<file path="config.mk">
export PLATFORM = asap7
export DESIGN_NAME = pipe_hazard_ctrl
export DESIGN_NICKNAME = d
export VERILOG_FILES = /design/src/rtl/pipe_hazard_pkg.sv /design/src/rtl/pipe_hazard_ctrl_scoreboard.sv /design/src/rtl/pipe_hazard_ctrl.sv
export SDC_FILE = /design/constraint.sdc
export NUM_CORES = 1
export LEC_CHECK = 0
export BUFFER_PORTS_ARGS = -buffer_cell BUFx2_ASAP7_75t_R
export CAP_MARGIN = 20
export CORE_UTILIZATION = 59
export CORNER = BC
export CTS_CLUSTER_DIAMETER = 5
export DETAILED_ROUTE_END_ITERATION = 10
export GPL_TIMING_DRIVEN = 0
export PLACE_DENSITY = 0.91
export SYNTH_ARGS = -nofsm -noshare
export SYNTH_HDL_FRONTEND = slang
export SYNTH_SLANG_ARGS = --single-unit
</file>
<file path="constraint.sdc">
# times in ps, capacitances in fF
create_clock -name clk -period 420 [get_ports clk]
set_clock_uncertainty 10 [all_clocks]
set_input_delay 21 -clock clk [delete_from_list [all_inputs] [get_ports clk]]
set_output_delay 21 -clock clk [all_outputs]
set_load 1 [all_outputs]
</file>
<file path="src/rtl/pipe_hazard_pkg.sv">
// Package: pipe_hazard_pkg
// Shared types and helpers for the pipeline hazard controller.
//   sb_entry_t  - one scoreboard slot describing an in-flight writer
//   FWD_RF      - forwarding select value meaning "read the register file"
//   fwd_encode  - priority encoder turning a per-stage match vector into a
//                 forwarding select (youngest stage wins)
// Configuration macro consumed by users of this package: PIPE_FORWARDING_EN.
package pipe_hazard_pkg;

    // Upper bounds used to size the shared struct and helper function.
    // Narrower register indices are zero-extended into the dest field, so
    // equality compares stay exact on the real index bits.
    localparam int MAX_REG_ADDR_W = 8;
    localparam int MAX_TRACK      = 8;

    localparam int FWD_RF = 0;

    typedef struct packed {
        logic                      valid;
        logic [MAX_REG_ADDR_W-1:0] dest;
        logic                      wb_en;
        logic                      is_load;
    } sb_entry_t;

    // Lowest set bit k returns k+1; no bit set returns FWD_RF.
    function automatic logic [7:0] fwd_encode(input logic [MAX_TRACK-1:0] match);
        logic [7:0] sel;
        sel = 8'(FWD_RF);
        for (int k = MAX_TRACK - 1; k >= 0; k--) begin
            if (match[k]) sel = 8'(k + 1);
        end
        return sel;
    endfunction

endpackage

</file>
<file path="src/rtl/pipe_hazard_ctrl_scoreboard.sv">
// Module: hazard_scoreboard
// Shift register of in-flight writers, one slot per pipeline stage after ID
// (entry 0 = EXE, entry 1 = MEM, ...).
// Ports:
//   clk, rst        - clock, synchronous active-high reset (clears every slot)
//   hold            - freeze all slots (back end stalled)
//   insert_invalid  - shift, but load an empty slot instead of new_entry
//   new_entry       - descriptor of the instruction leaving ID
//   entries         - current slot contents, entries[0] is the youngest
module hazard_scoreboard
    import pipe_hazard_pkg::*;
#(
    parameter int N_TRACK = 2
) (
    input  logic                    clk,
    input  logic                    rst,
    input  logic                    hold,
    input  logic                    insert_invalid,
    input  sb_entry_t               new_entry,
    output sb_entry_t [N_TRACK-1:0] entries
);

    always_ff @(posedge clk) begin
        if (rst) begin
            entries <= '0;
        end else if (!hold) begin
            entries[0] <= insert_invalid ? sb_entry_t'('0) : new_entry;
            for (int k = 1; k < N_TRACK; k++) begin
                entries[k] <= entries[k-1];
            end
        end
    end

endmodule

</file>
<file path="src/rtl/pipe_hazard_ctrl.sv">
// Module: pipe_hazard_ctrl
// Central pipeline control beside the ID stage. Compares the ID sources
// against the in-flight writer scoreboard and merges data-memory wait,
// taken-branch flush and RAW hazard stalls into one set of controls.
// Ports:
//   clk, rst                    - clock, synchronous active-high reset
//   id_valid, id_src1, id_src2, - ID instruction descriptor; id_valid
//   id_two_src, id_dest,          qualifies all other id_* fields (there is
//   id_wb_en, id_mem_rd           no other handshake: stall_if_id is the
//                                 only back-pressure towards ID)
//   exe_br_taken                - branch resolved taken in EXE
//   mem_busy                    - data memory not ready this cycle
//   stall_if_id, bubble_id_exe, - pipeline register controls
//   flush_if_id, stall_back
//   fwd_sel1, fwd_sel2          - operand source (0 = register file,
//                                 k+1 = scoreboard entry k)
//   stall_cycles                - saturating hazard stall counter
// Configuration: define PIPE_FORWARDING_EN to enable forwarding; hazards
// then reduce to load-use on entry 0. Without it any in-flight match stalls.
// All outputs are combinational on current state and inputs, forced to 0
// while rst is high.
module pipe_hazard_ctrl
    import pipe_hazard_pkg::*;
#(
    parameter  int REG_ADDR_W = 4,
    parameter  int N_TRACK    = 2,
    parameter  int CNT_W      = 16,
    localparam int FSW        = $clog2(N_TRACK + 1)
) (
    input  logic                  clk,
    input  logic                  rst,
    input  logic                  id_valid,
    input  logic [REG_ADDR_W-1:0] id_src1,
    input  logic [REG_ADDR_W-1:0] id_src2,
    input  logic                  id_two_src,
    input  logic [REG_ADDR_W-1:0] id_dest,
    input  logic                  id_wb_en,
    input  logic                  id_mem_rd,
    input  logic                  exe_br_taken,
    input  logic                  mem_busy,
    output logic                  stall_if_id,
    output logic                  bubble_id_exe,
    output logic                  flush_if_id,
    output logic                  stall_back,
    output logic [FSW-1:0]        fwd_sel1,
    output logic [FSW-1:0]        fwd_sel2,
    output logic [CNT_W-1:0]      stall_cycles
);

    sb_entry_t [N_TRACK-1:0]   entries;
    sb_entry_t                 new_entry;
    logic [MAX_REG_ADDR_W-1:0] src1_x;
    logic [MAX_REG_ADDR_W-1:0] src2_x;
    logic [N_TRACK-1:0]        m1;
    logic [N_TRACK-1:0]        m2;
    logic [N_TRACK-1:0]        load_vec;
    logic                      hazard;
    logic                      hold;
    logic                      ins_inv;
    logic                      cnt_inc;
    logic                      stall_c;
    logic                      bubble_c;
    logic                      flush_c;
    logic                      back_c;
    logic [FSW-1:0]            fwd1_c;
    logic [FSW-1:0]            fwd2_c;
    logic [CNT_W-1:0]          cnt_q;
    logic                      sb_unused;

    assign src1_x = MAX_REG_ADDR_W'(id_src1);
    assign src2_x = MAX_REG_ADDR_W'(id_src2);

    assign new_entry.valid   = id_valid;
    assign new_entry.dest    = MAX_REG_ADDR_W'(id_dest);
    assign new_entry.wb_en   = id_wb_en;
    assign new_entry.is_load = id_mem_rd;

    hazard_scoreboard #(
        .N_TRACK (N_TRACK)
    ) u_sb (
        .clk            (clk),
        .rst            (rst),
        .hold           (hold),
        .insert_invalid (ins_inv),
        .new_entry      (new_entry),
        .entries        (entries)
    );

    // Per-stage source matches; m1 | m2 is hit(k).
    always_comb begin
        m1       = '0;
        m2       = '0;
        load_vec = '0;
        for (int k = 0; k < N_TRACK; k++) begin
            m1[k] = id_valid & entries[k].valid & entries[k].wb_en &
                    (entries[k].dest == src1_x);
            m2[k] = id_valid & entries[k].valid & entries[k].wb_en &
                    id_two_src & (entries[k].dest == src2_x);
            load_vec[k] = entries[k].is_load;
        end
    end

    // Older load flags are informational only; keep them referenced.
    assign sb_unused = ^load_vec;

`ifdef PIPE_FORWARDING_EN
    // Only a load sitting in EXE cannot be forwarded in time.
    assign hazard = (m1[0] | m2[0]) & load_vec[0];
    assign fwd1_c = FSW'(fwd_encode(MAX_TRACK'(m1)));
    assign fwd2_c = FSW'(fwd_encode(MAX_TRACK'(m2)));
`else
    assign hazard = |(m1 | m2);
    assign fwd1_c = FSW'(FWD_RF);
    assign fwd2_c = FSW'(FWD_RF);
`endif

    // Priority: mem_busy > exe_br_taken > hazard > normal issue.
    // While memory is busy EXE is frozen and will re-present its branch,
    // so the branch is ignored and the scoreboard holds.
    always_comb begin
        stall_c  = 1'b0;
        bubble_c = 1'b0;
        flush_c  = 1'b0;
        back_c   = 1'b0;
        hold     = 1'b0;
        ins_inv  = 1'b0;
        cnt_inc  = 1'b0;
        if (mem_busy) begin
            stall_c = 1'b1;
            back_c  = 1'b1;
            hold    = 1'b1;
        end else if (exe_br_taken) begin
            flush_c  = 1'b1;
            bubble_c = 1'b1;
            ins_inv  = 1'b1;
        end else if (hazard) begin
            stall_c  = 1'b1;
            bubble_c = 1'b1;
            ins_inv  = 1'b1;
            cnt_inc  = 1'b1;
        end
    end

    always_ff @(posedge clk) begin
        if (rst) begin
            cnt_q <= '0;
        end else if (cnt_inc && (cnt_q != {CNT_W{1'b1}})) begin
            cnt_q <= cnt_q + CNT_W'(1);
        end
    end

    assign stall_if_id   = ~rst & stall_c;
    assign bubble_id_exe = ~rst & bubble_c;
    assign flush_if_id   = ~rst & flush_c;
    assign stall_back    = ~rst & back_c;
    assign fwd_sel1      = rst ? '0 : fwd1_c;
    assign fwd_sel2      = rst ? '0 : fwd2_c;
    assign stall_cycles  = rst ? '0 : cnt_q;

endmodule

</file>
==> run summary, run 1 <==
Row cnt -> 23
Complex-gate fraction of the synthesized area -> 16.9%
Cell Count Post-Placement -> 279
Vias in the first global route -> 1,843
Worst Hold Slack -> 5.27 ps
Count leader, synth -> DFFHQNx1
Vias -> 1,989
Pins Over Slew Limit -> 0
Min Tclk post-route -> 298 ps
Share of the synthesized area in the top cell type -> 33.1%
Core area -> 39.9 µm²
Clock transition at path regs -> 34 ps
Unique cell type count in the Yosys netlist -> 30
N_diodes -> 0
Static leakage -> 18.7 nW
Vias/cell -> 6.72
Synth warn -> 1
Seq cells post-synth -> 28
Die height -> 8.46 µm
Non-filler instance count after layout -> 296
Antenna Nets Post-Route -> 0
Hold Crit Class -> in -> reg
Status -> complete, no violations
Number of buffers created by CTS -> 3
GR Overflow Total -> 0
Die area -> 71.6 µm²
Unrepaired setup endpoints after global routing -> false
Routed length per instance -> 1.68 µm
DR pass1 iterations -> 2
FMAX -> 3360 MHz
Residual DRC -> 0
Cell Area, Placed -> 28.8 µm²
DIE WIDTH -> 8.46 µm
CP arrival -> 267 ps
Finish-stage setup viols -> 0
First-pass GRT wire length -> 783 µm
Crit path launch type -> flip-flop
Max cap viols -> 0
Post-synthesis cell area -> 24.6 µm²
Port bufs -> 37
Final instance area -> 30.1 µm²
Cells after synthesis -> 193
Initial drt markers -> 36
Seq/Total Area, Yosys -> 33.1%
WP data required -> 389 ps
Share of layout cells above drive strength 1 -> 42.8%
Main synth FF type -> DFFHQNx1
GRT Util Overall -> 8.77%
Simple-gate share of the synthesized area -> 31.5%
Adder-Cell Fraction of Synth Area -> 0%
Final hold viol count -> 0
Initial Utilization -> 61.7%
Worst skew pair latency -> 39 ps
IO Pins -> 44
Placer Congestion -> 0.487
Crit Path Class -> reg -> out
Final period util -> 70.9%
Final WL -> 497 µm
Clk sinks -> 28
Largest net degree at the start of global routing -> 16
Yosys top cell by area -> DFFHQNx1
Bufs on Longest Clock Path -> 2
Worst rel slew slack -> 86.1%
TritonCTS clock tree -> built
Xor/xnor cell area share of the yosys netlist -> 10.4%
CP Capture Type -> output port
Post-CTS Setup Inserts -> 0
Post-synth ARST share -> 0%
Power per cell area -> 6060 nW/µm²
Hpwl dp -> 372 µm
Worst slew pin tran -> 44.5 ps
Synth top area cells -> DFFHQNx1 (33%), XOR2x2 (10%), NOR2x1 (8.2%)
Final nets -> 271
Clock root cell -> BUFx2
Layout area overhead -> 22.1%
Crit Path Max Fanout -> 10
Largest family of logic cells by synthesized area -> simple AND/OR/NAND/NOR gates
CTS H-tree lvls -> 1
Peak VDD IR -> 0.00227 V
Post-route setup TNS -> 0 ps
Most frequent cells after synthesis -> DFFHQNx1 (28), NOR2x1 (23), INVx1 (18)
Syn avg cell area -> 0.128 µm²
Total Power -> 0.000182 W
==> cells in the final DEF, fill, tap and decap left out, drive strengths merged <==
master   n
AND2     2
AND3     8
AND4     3
AND5     9
AO21     8
AO31     1
AO32     6
AOI21    1
AOI211   3
AOI221   1
BUF     69
DFFHQN  28
INV     18
NAND2    8
NOR2    23
OA21     3
OA211    8
OA31     1
OAI21    2
OR2      5
OR3     13
OR4      6
OR5      4
TIELO    4
XOR2    16
==> metrics by stage <==
step                      util (%)  setup WS (ps)
after detailed placement      72.2            170
after global placement        72.2            172
final                         75.4            122
after global routing          75.4            115
after CTS                     75.4            124
after floorplan                  -            186
==> cell type report <==
cell class,count,area [µm²]
multi-input combinational,131,14.5
fill,201,9.81
sequential,28,8.16
timing repair buffer,50,3.65
tap,46,1.34
buffer,15,1.15
inverter,18,0.787
clock buffer,4,0.335
tie,4,0.175
==> path summary, 6_finish.rpt <==
kind,from,to,slack (ps),cells past startpoint
setup / recovery,u_sb.entries[13],stall_if_id,122,8
hold / removal,id_wb_en,u_sb.entries[1],5,4
setup reg to reg,cnt_q[0],cnt_q[11],170,6
hold reg to reg,cnt_q[15],cnt_q[15],34,1
==> per-layer routing <==
layer | vias to the layer above | GRT usage [%] | part of all wire, % | wire length, µm
M5 | 0 | 3.15 | 5.4 | 27
M1 | 793 | - | - | -
M2 | 1034 | 18.1 | 35 | 175
M3 | 132 | 18.1 | 49 | 246
M7 | - | 0 | 0 | 0
M6 | 0 | 0 | 0 | 0
M4 | 30 | 3.36 | 9.9 | 49
==> worst max-delay path, stage by stage, from the launching register on <==
cell and delay [ps]:
DFFHQNx1 50, XOR2x2 28, AND5x1 29, OA211x2 23, NOR2x1 20, BUFx2 32
OA21x2 23, NOR2x1 7, BUFx2 14
==> registers in the layout (all words and copies together), names as in the netlist <==
signal / cells
cnt_q: 16
u_sb.entries: 12
==> logic make-up (layout without fill, tap and decap cells) <==
logic type      after synthesis  count (layout)
compound gates               34              34
buf+inv                      33              87
xor+xnor                     16              16
simple gates                 81              81
other cells                   1               4
flops                        28              28
==> report_power, final <==
part	internal [W]	total [W]	switching [W]
Combinational	0.0000185	0.0000320	0.0000135
Sequential	0.000102	0.000104	0.00000210
Clock	0.0000156	0.0000461	0.0000305
Total	0.000136	0.000182	0.0000462
==> timing repair <==
item,4_1_cts,5_1_grt
endpoints found under the hold margin,9,0
hold buffers,13,0
resized for setup,0,0
setup endpoints to repair,0,0
Note: power is estimated with default switching activity, not from simulation.
==> run 2: changes to the inputs <==
--- a/config.mk
+++ b/config.mk
@@ -7,12 +7,12 @@
 export LEC_CHECK = 0
 export BUFFER_PORTS_ARGS = -buffer_cell BUFx2_ASAP7_75t_R
 export CAP_MARGIN = 20
-export CORE_UTILIZATION = 59
+export CORE_UTILIZATION = 55
 export CORNER = BC
 export CTS_CLUSTER_DIAMETER = 5
 export DETAILED_ROUTE_END_ITERATION = 10
 export GPL_TIMING_DRIVEN = 0
-export PLACE_DENSITY = 0.91
+export PLACE_DENSITY = 0.86
 export SYNTH_ARGS = -nofsm -noshare
 export SYNTH_HDL_FRONTEND = slang
 export SYNTH_SLANG_ARGS = --single-unit
==> constraint.sdc (replaced) <==
# times in ps, capacitances in fF
create_clock -name clk -period 290 [get_ports clk]
set_clock_uncertainty 10 [all_clocks]
set_input_delay 14.5 -clock clk [delete_from_list [all_inputs] [get_ports clk]]
set_output_delay 14.5 -clock clk [all_outputs]
set_load 1 [all_outputs]
==> run summary, run 2 (synthesis gave the netlist of run 1 again) <==
Status -> complete, no violations
GRT Util Overall -> 8.33% (-0.44 points)
# fillers -> 245 (+22%)
Clk sinks -> 28 (unchanged)
CP arrival -> 253 ps (-14 ps)
Worst rel slew slack -> 86.1% (about the same)
Hold depth -> 4 (unchanged)
DR WL M3 -> 251 µm (+2.0%)
Final nets -> 276 (+1.8%)
Clock transition at path regs -> 36 ps (+3 ps)
RR Endpoint -> cnt_q[11]
Layout area overhead -> 24.3%
Slowest CP cell -> DFFHQNx1
Top Usage Layer GRT -> M3
Hold Crit Class -> in -> reg
Non-filler instance count after layout -> 303 (+2.4%)
Initial Utilization -> 57.2% (-4.5 points)
Die area -> 75.6 µm² (+5.5%)
Reg2Reg Setup Slack -> 41 ps (-129 ps)
CP Capture Type -> output port
Commonest non-fill, non-tap cell in the layout -> BUFx2
M2 WL -> 178 µm (+1.7%)
Total Power -> 0.000268 W (+47%)
IO Pins -> 44 (unchanged)
Cell Count Post-Placement -> 281 (+0.72%)
Unrepaired setup endpoints after global routing -> false
Placer Congestion -> 0.493 (+1.3%)
Final period util -> 95.8%
Worst Slack Setup Final -> 12.2 ps (-110 ps)
WP buf/inv -> 2 (unchanged)
Number of buffers created by CTS -> 3 (unchanged)
Row cnt -> 24 (+4.3%)
Hpwl dp -> 372 µm (about the same)
Max reg flops -> 16 (unchanged)
GR Overflow Total -> 0 (unchanged)
Antenna Nets Post-Route -> 0 (unchanged)
Largest net degree at the start of global routing -> 16 (unchanged)
GR Util M2 -> 16.7% (-1.4 points)
Vias/cell -> 6.47 (-3.7%)
TritonCTS clock tree -> built
Residual DRC -> 0 (unchanged)
Most frequent cells in the layout -> BUFx2 (70), DFFHQNx1 (28), NOR2x1 (22)
Bufs on Longest Clock Path -> 2 (unchanged)
DR pass1 iterations -> 2 (unchanged)
Clock root cell -> BUFx2
First-pass GRT wire length -> 825 µm (+5.4%)
Worst skew pair latency -> 39 ps (about the same)
M3 Track Usage GR -> 18.4% (+0.28 points)
N_diodes -> 0 (unchanged)
Power per cell area -> 8750 nW/µm² (+44%)
FMAX -> 3600 MHz
Family with the most delay on the worst path -> simple AND/OR/NAND/NOR gates
Post-route setup TNS -> 0 ps (unchanged)
Crit Path Class -> reg -> out
Worst slack at placement -> 41.1 ps (-129 ps)
Peak VDD IR -> 0.00247 V (+9.1%)
Share of layout cells above drive strength 1 -> 44.3% (+1.5 points)
Routed length per instance -> 1.61 µm (-4.3%)
Final WL -> 487 µm (-2.0%)
Crit Path Max Fanout -> 10 (unchanged)
DIE WIDTH -> 8.69 µm (+2.7%)
Reg2Reg Depth -> 6 (unchanged)
Worst Hold Slack -> 1.68 ps (-3.58 ps)
Port bufs -> 37 (unchanged)
CTS H-tree lvls -> 1 (unchanged)
Static leakage -> 19.2 nW (+2.6%)
Final hold viol count -> 0 (unchanged)
GR Layer Usage M4 -> 3.08% (-0.28 points)
Vias in the first global route -> 1,970 (+6.9%)
Min Tclk post-route -> 278 ps
Vias -> 1,961 (-1.4%)
HP Start -> exe_br_taken
Die height -> 8.69 µm (+2.7%)
Core area -> 43.0 µm² (+7.9%)
Initial drt markers -> 46 (+28%)
Crit path launch type -> flip-flop
R2r startpoint -> cnt_q[0]
Top flop regs -> cnt_q (16), u_sb.entries (12)
Most flops, register -> cnt_q
Worst hold endpoint -> cnt_q[15]
Pins Over Slew Limit -> 0 (unchanged)
Max cap viols -> 0 (unchanged)
CP peak stage delay -> 51 ps (about the same)
M4 wire length -> 45 µm (-8.2%)
WP data required -> 266 ps (-123 ps)
Finish-stage setup viols -> 0 (unchanged)
Cell Chain, Critical Path -> XOR2x2 > AND5x1 > OA211x2 > NOR2x2 > BUFx4f > OA21x2 > NOR2x1 > BUFx2
Worst slew pin tran -> 44.5 ps (-0.00195 ps)
-- run 2: changes by cell type in the layout (fill, tap and decap cells not counted), sizes merged --
cell,previous run,this run
BUF,69,74
-- run 2: routing by layer --
layer	vias up	part of all wire (%)
M1	803	-
M2	1017	37
M3	119	52
M4	22	9.2
M5	0	2.5
M6	0	0
M7	-	0
-- run 2: worst max path at each step --
stage,from,to,slack (ps),cells past startpoint
finish,u_sb.entries[13],stall_if_id,12,8
global route,u_sb.entries[13],stall_if_id,7,8
CTS,u_sb.entries[14],stall_if_id,5,8
detailed placement,cnt_q[0],cnt_q[11],41,6
global placement,cnt_q[0],cnt_q[11],43,6
floorplan,cnt_q[2],cnt_q[11],56,6
-- run 2: metrics by stage --
step           util [%]  instance area (µm²)
2_1_floorplan         -                 24.8
3_3_place_gp       67.1                 28.9
3_5_place_dp       67.1                 28.9
4_1_cts            70.9                 30.5
5_1_grt            71.1                 30.6
6_report           71.1                 30.6
-- run 2: repair_timing --
item,CTS,global route
setup buffers,0,0
setup endpoints to repair,1,1
hold buffers,18,0
endpoints found under the hold margin,9,0
cloned,0,0
gates resized for setup,1,2
-- run 2: where the power goes --
group / internal (W) / leakage (nW) / total [W] / switching, W
sequential: 0.000148 / 4.59 / 0.000151 / 0.00000297
combinational: 0.0000276 / 14.4 / 0.0000475 / 0.0000199
clock: 0.0000226 / 0.217 / 0.0000693 / 0.0000467
total: 0.000198 / 19.2 / 0.000268 / 0.0000696
-- run 2: cell type report --
cell class / count / area (µm²) / area share [%]
buffer: 15 / 1.20 / 3.90
clock buffer: 4 / 0.335 / 1.10
inverter: 18 / 0.787 / 2.57
multi-input combinational: 131 / 14.6 / 47.5
sequential: 28 / 8.16 / 26.7
tap: 48 / 1.40 / 4.57
tie: 4 / 0.175 / 0.571
timing repair buffer: 55 / 4.01 / 13.1
-- run 2: worst reg2reg max path, stage delays in order (launching register included) --
cell	delay [ps]
DFFHQNx1	58
OR5x1	45
OR5x1	46
OR2x6	24
NAND2x2	18
OR4x1	22
AND3x2	21
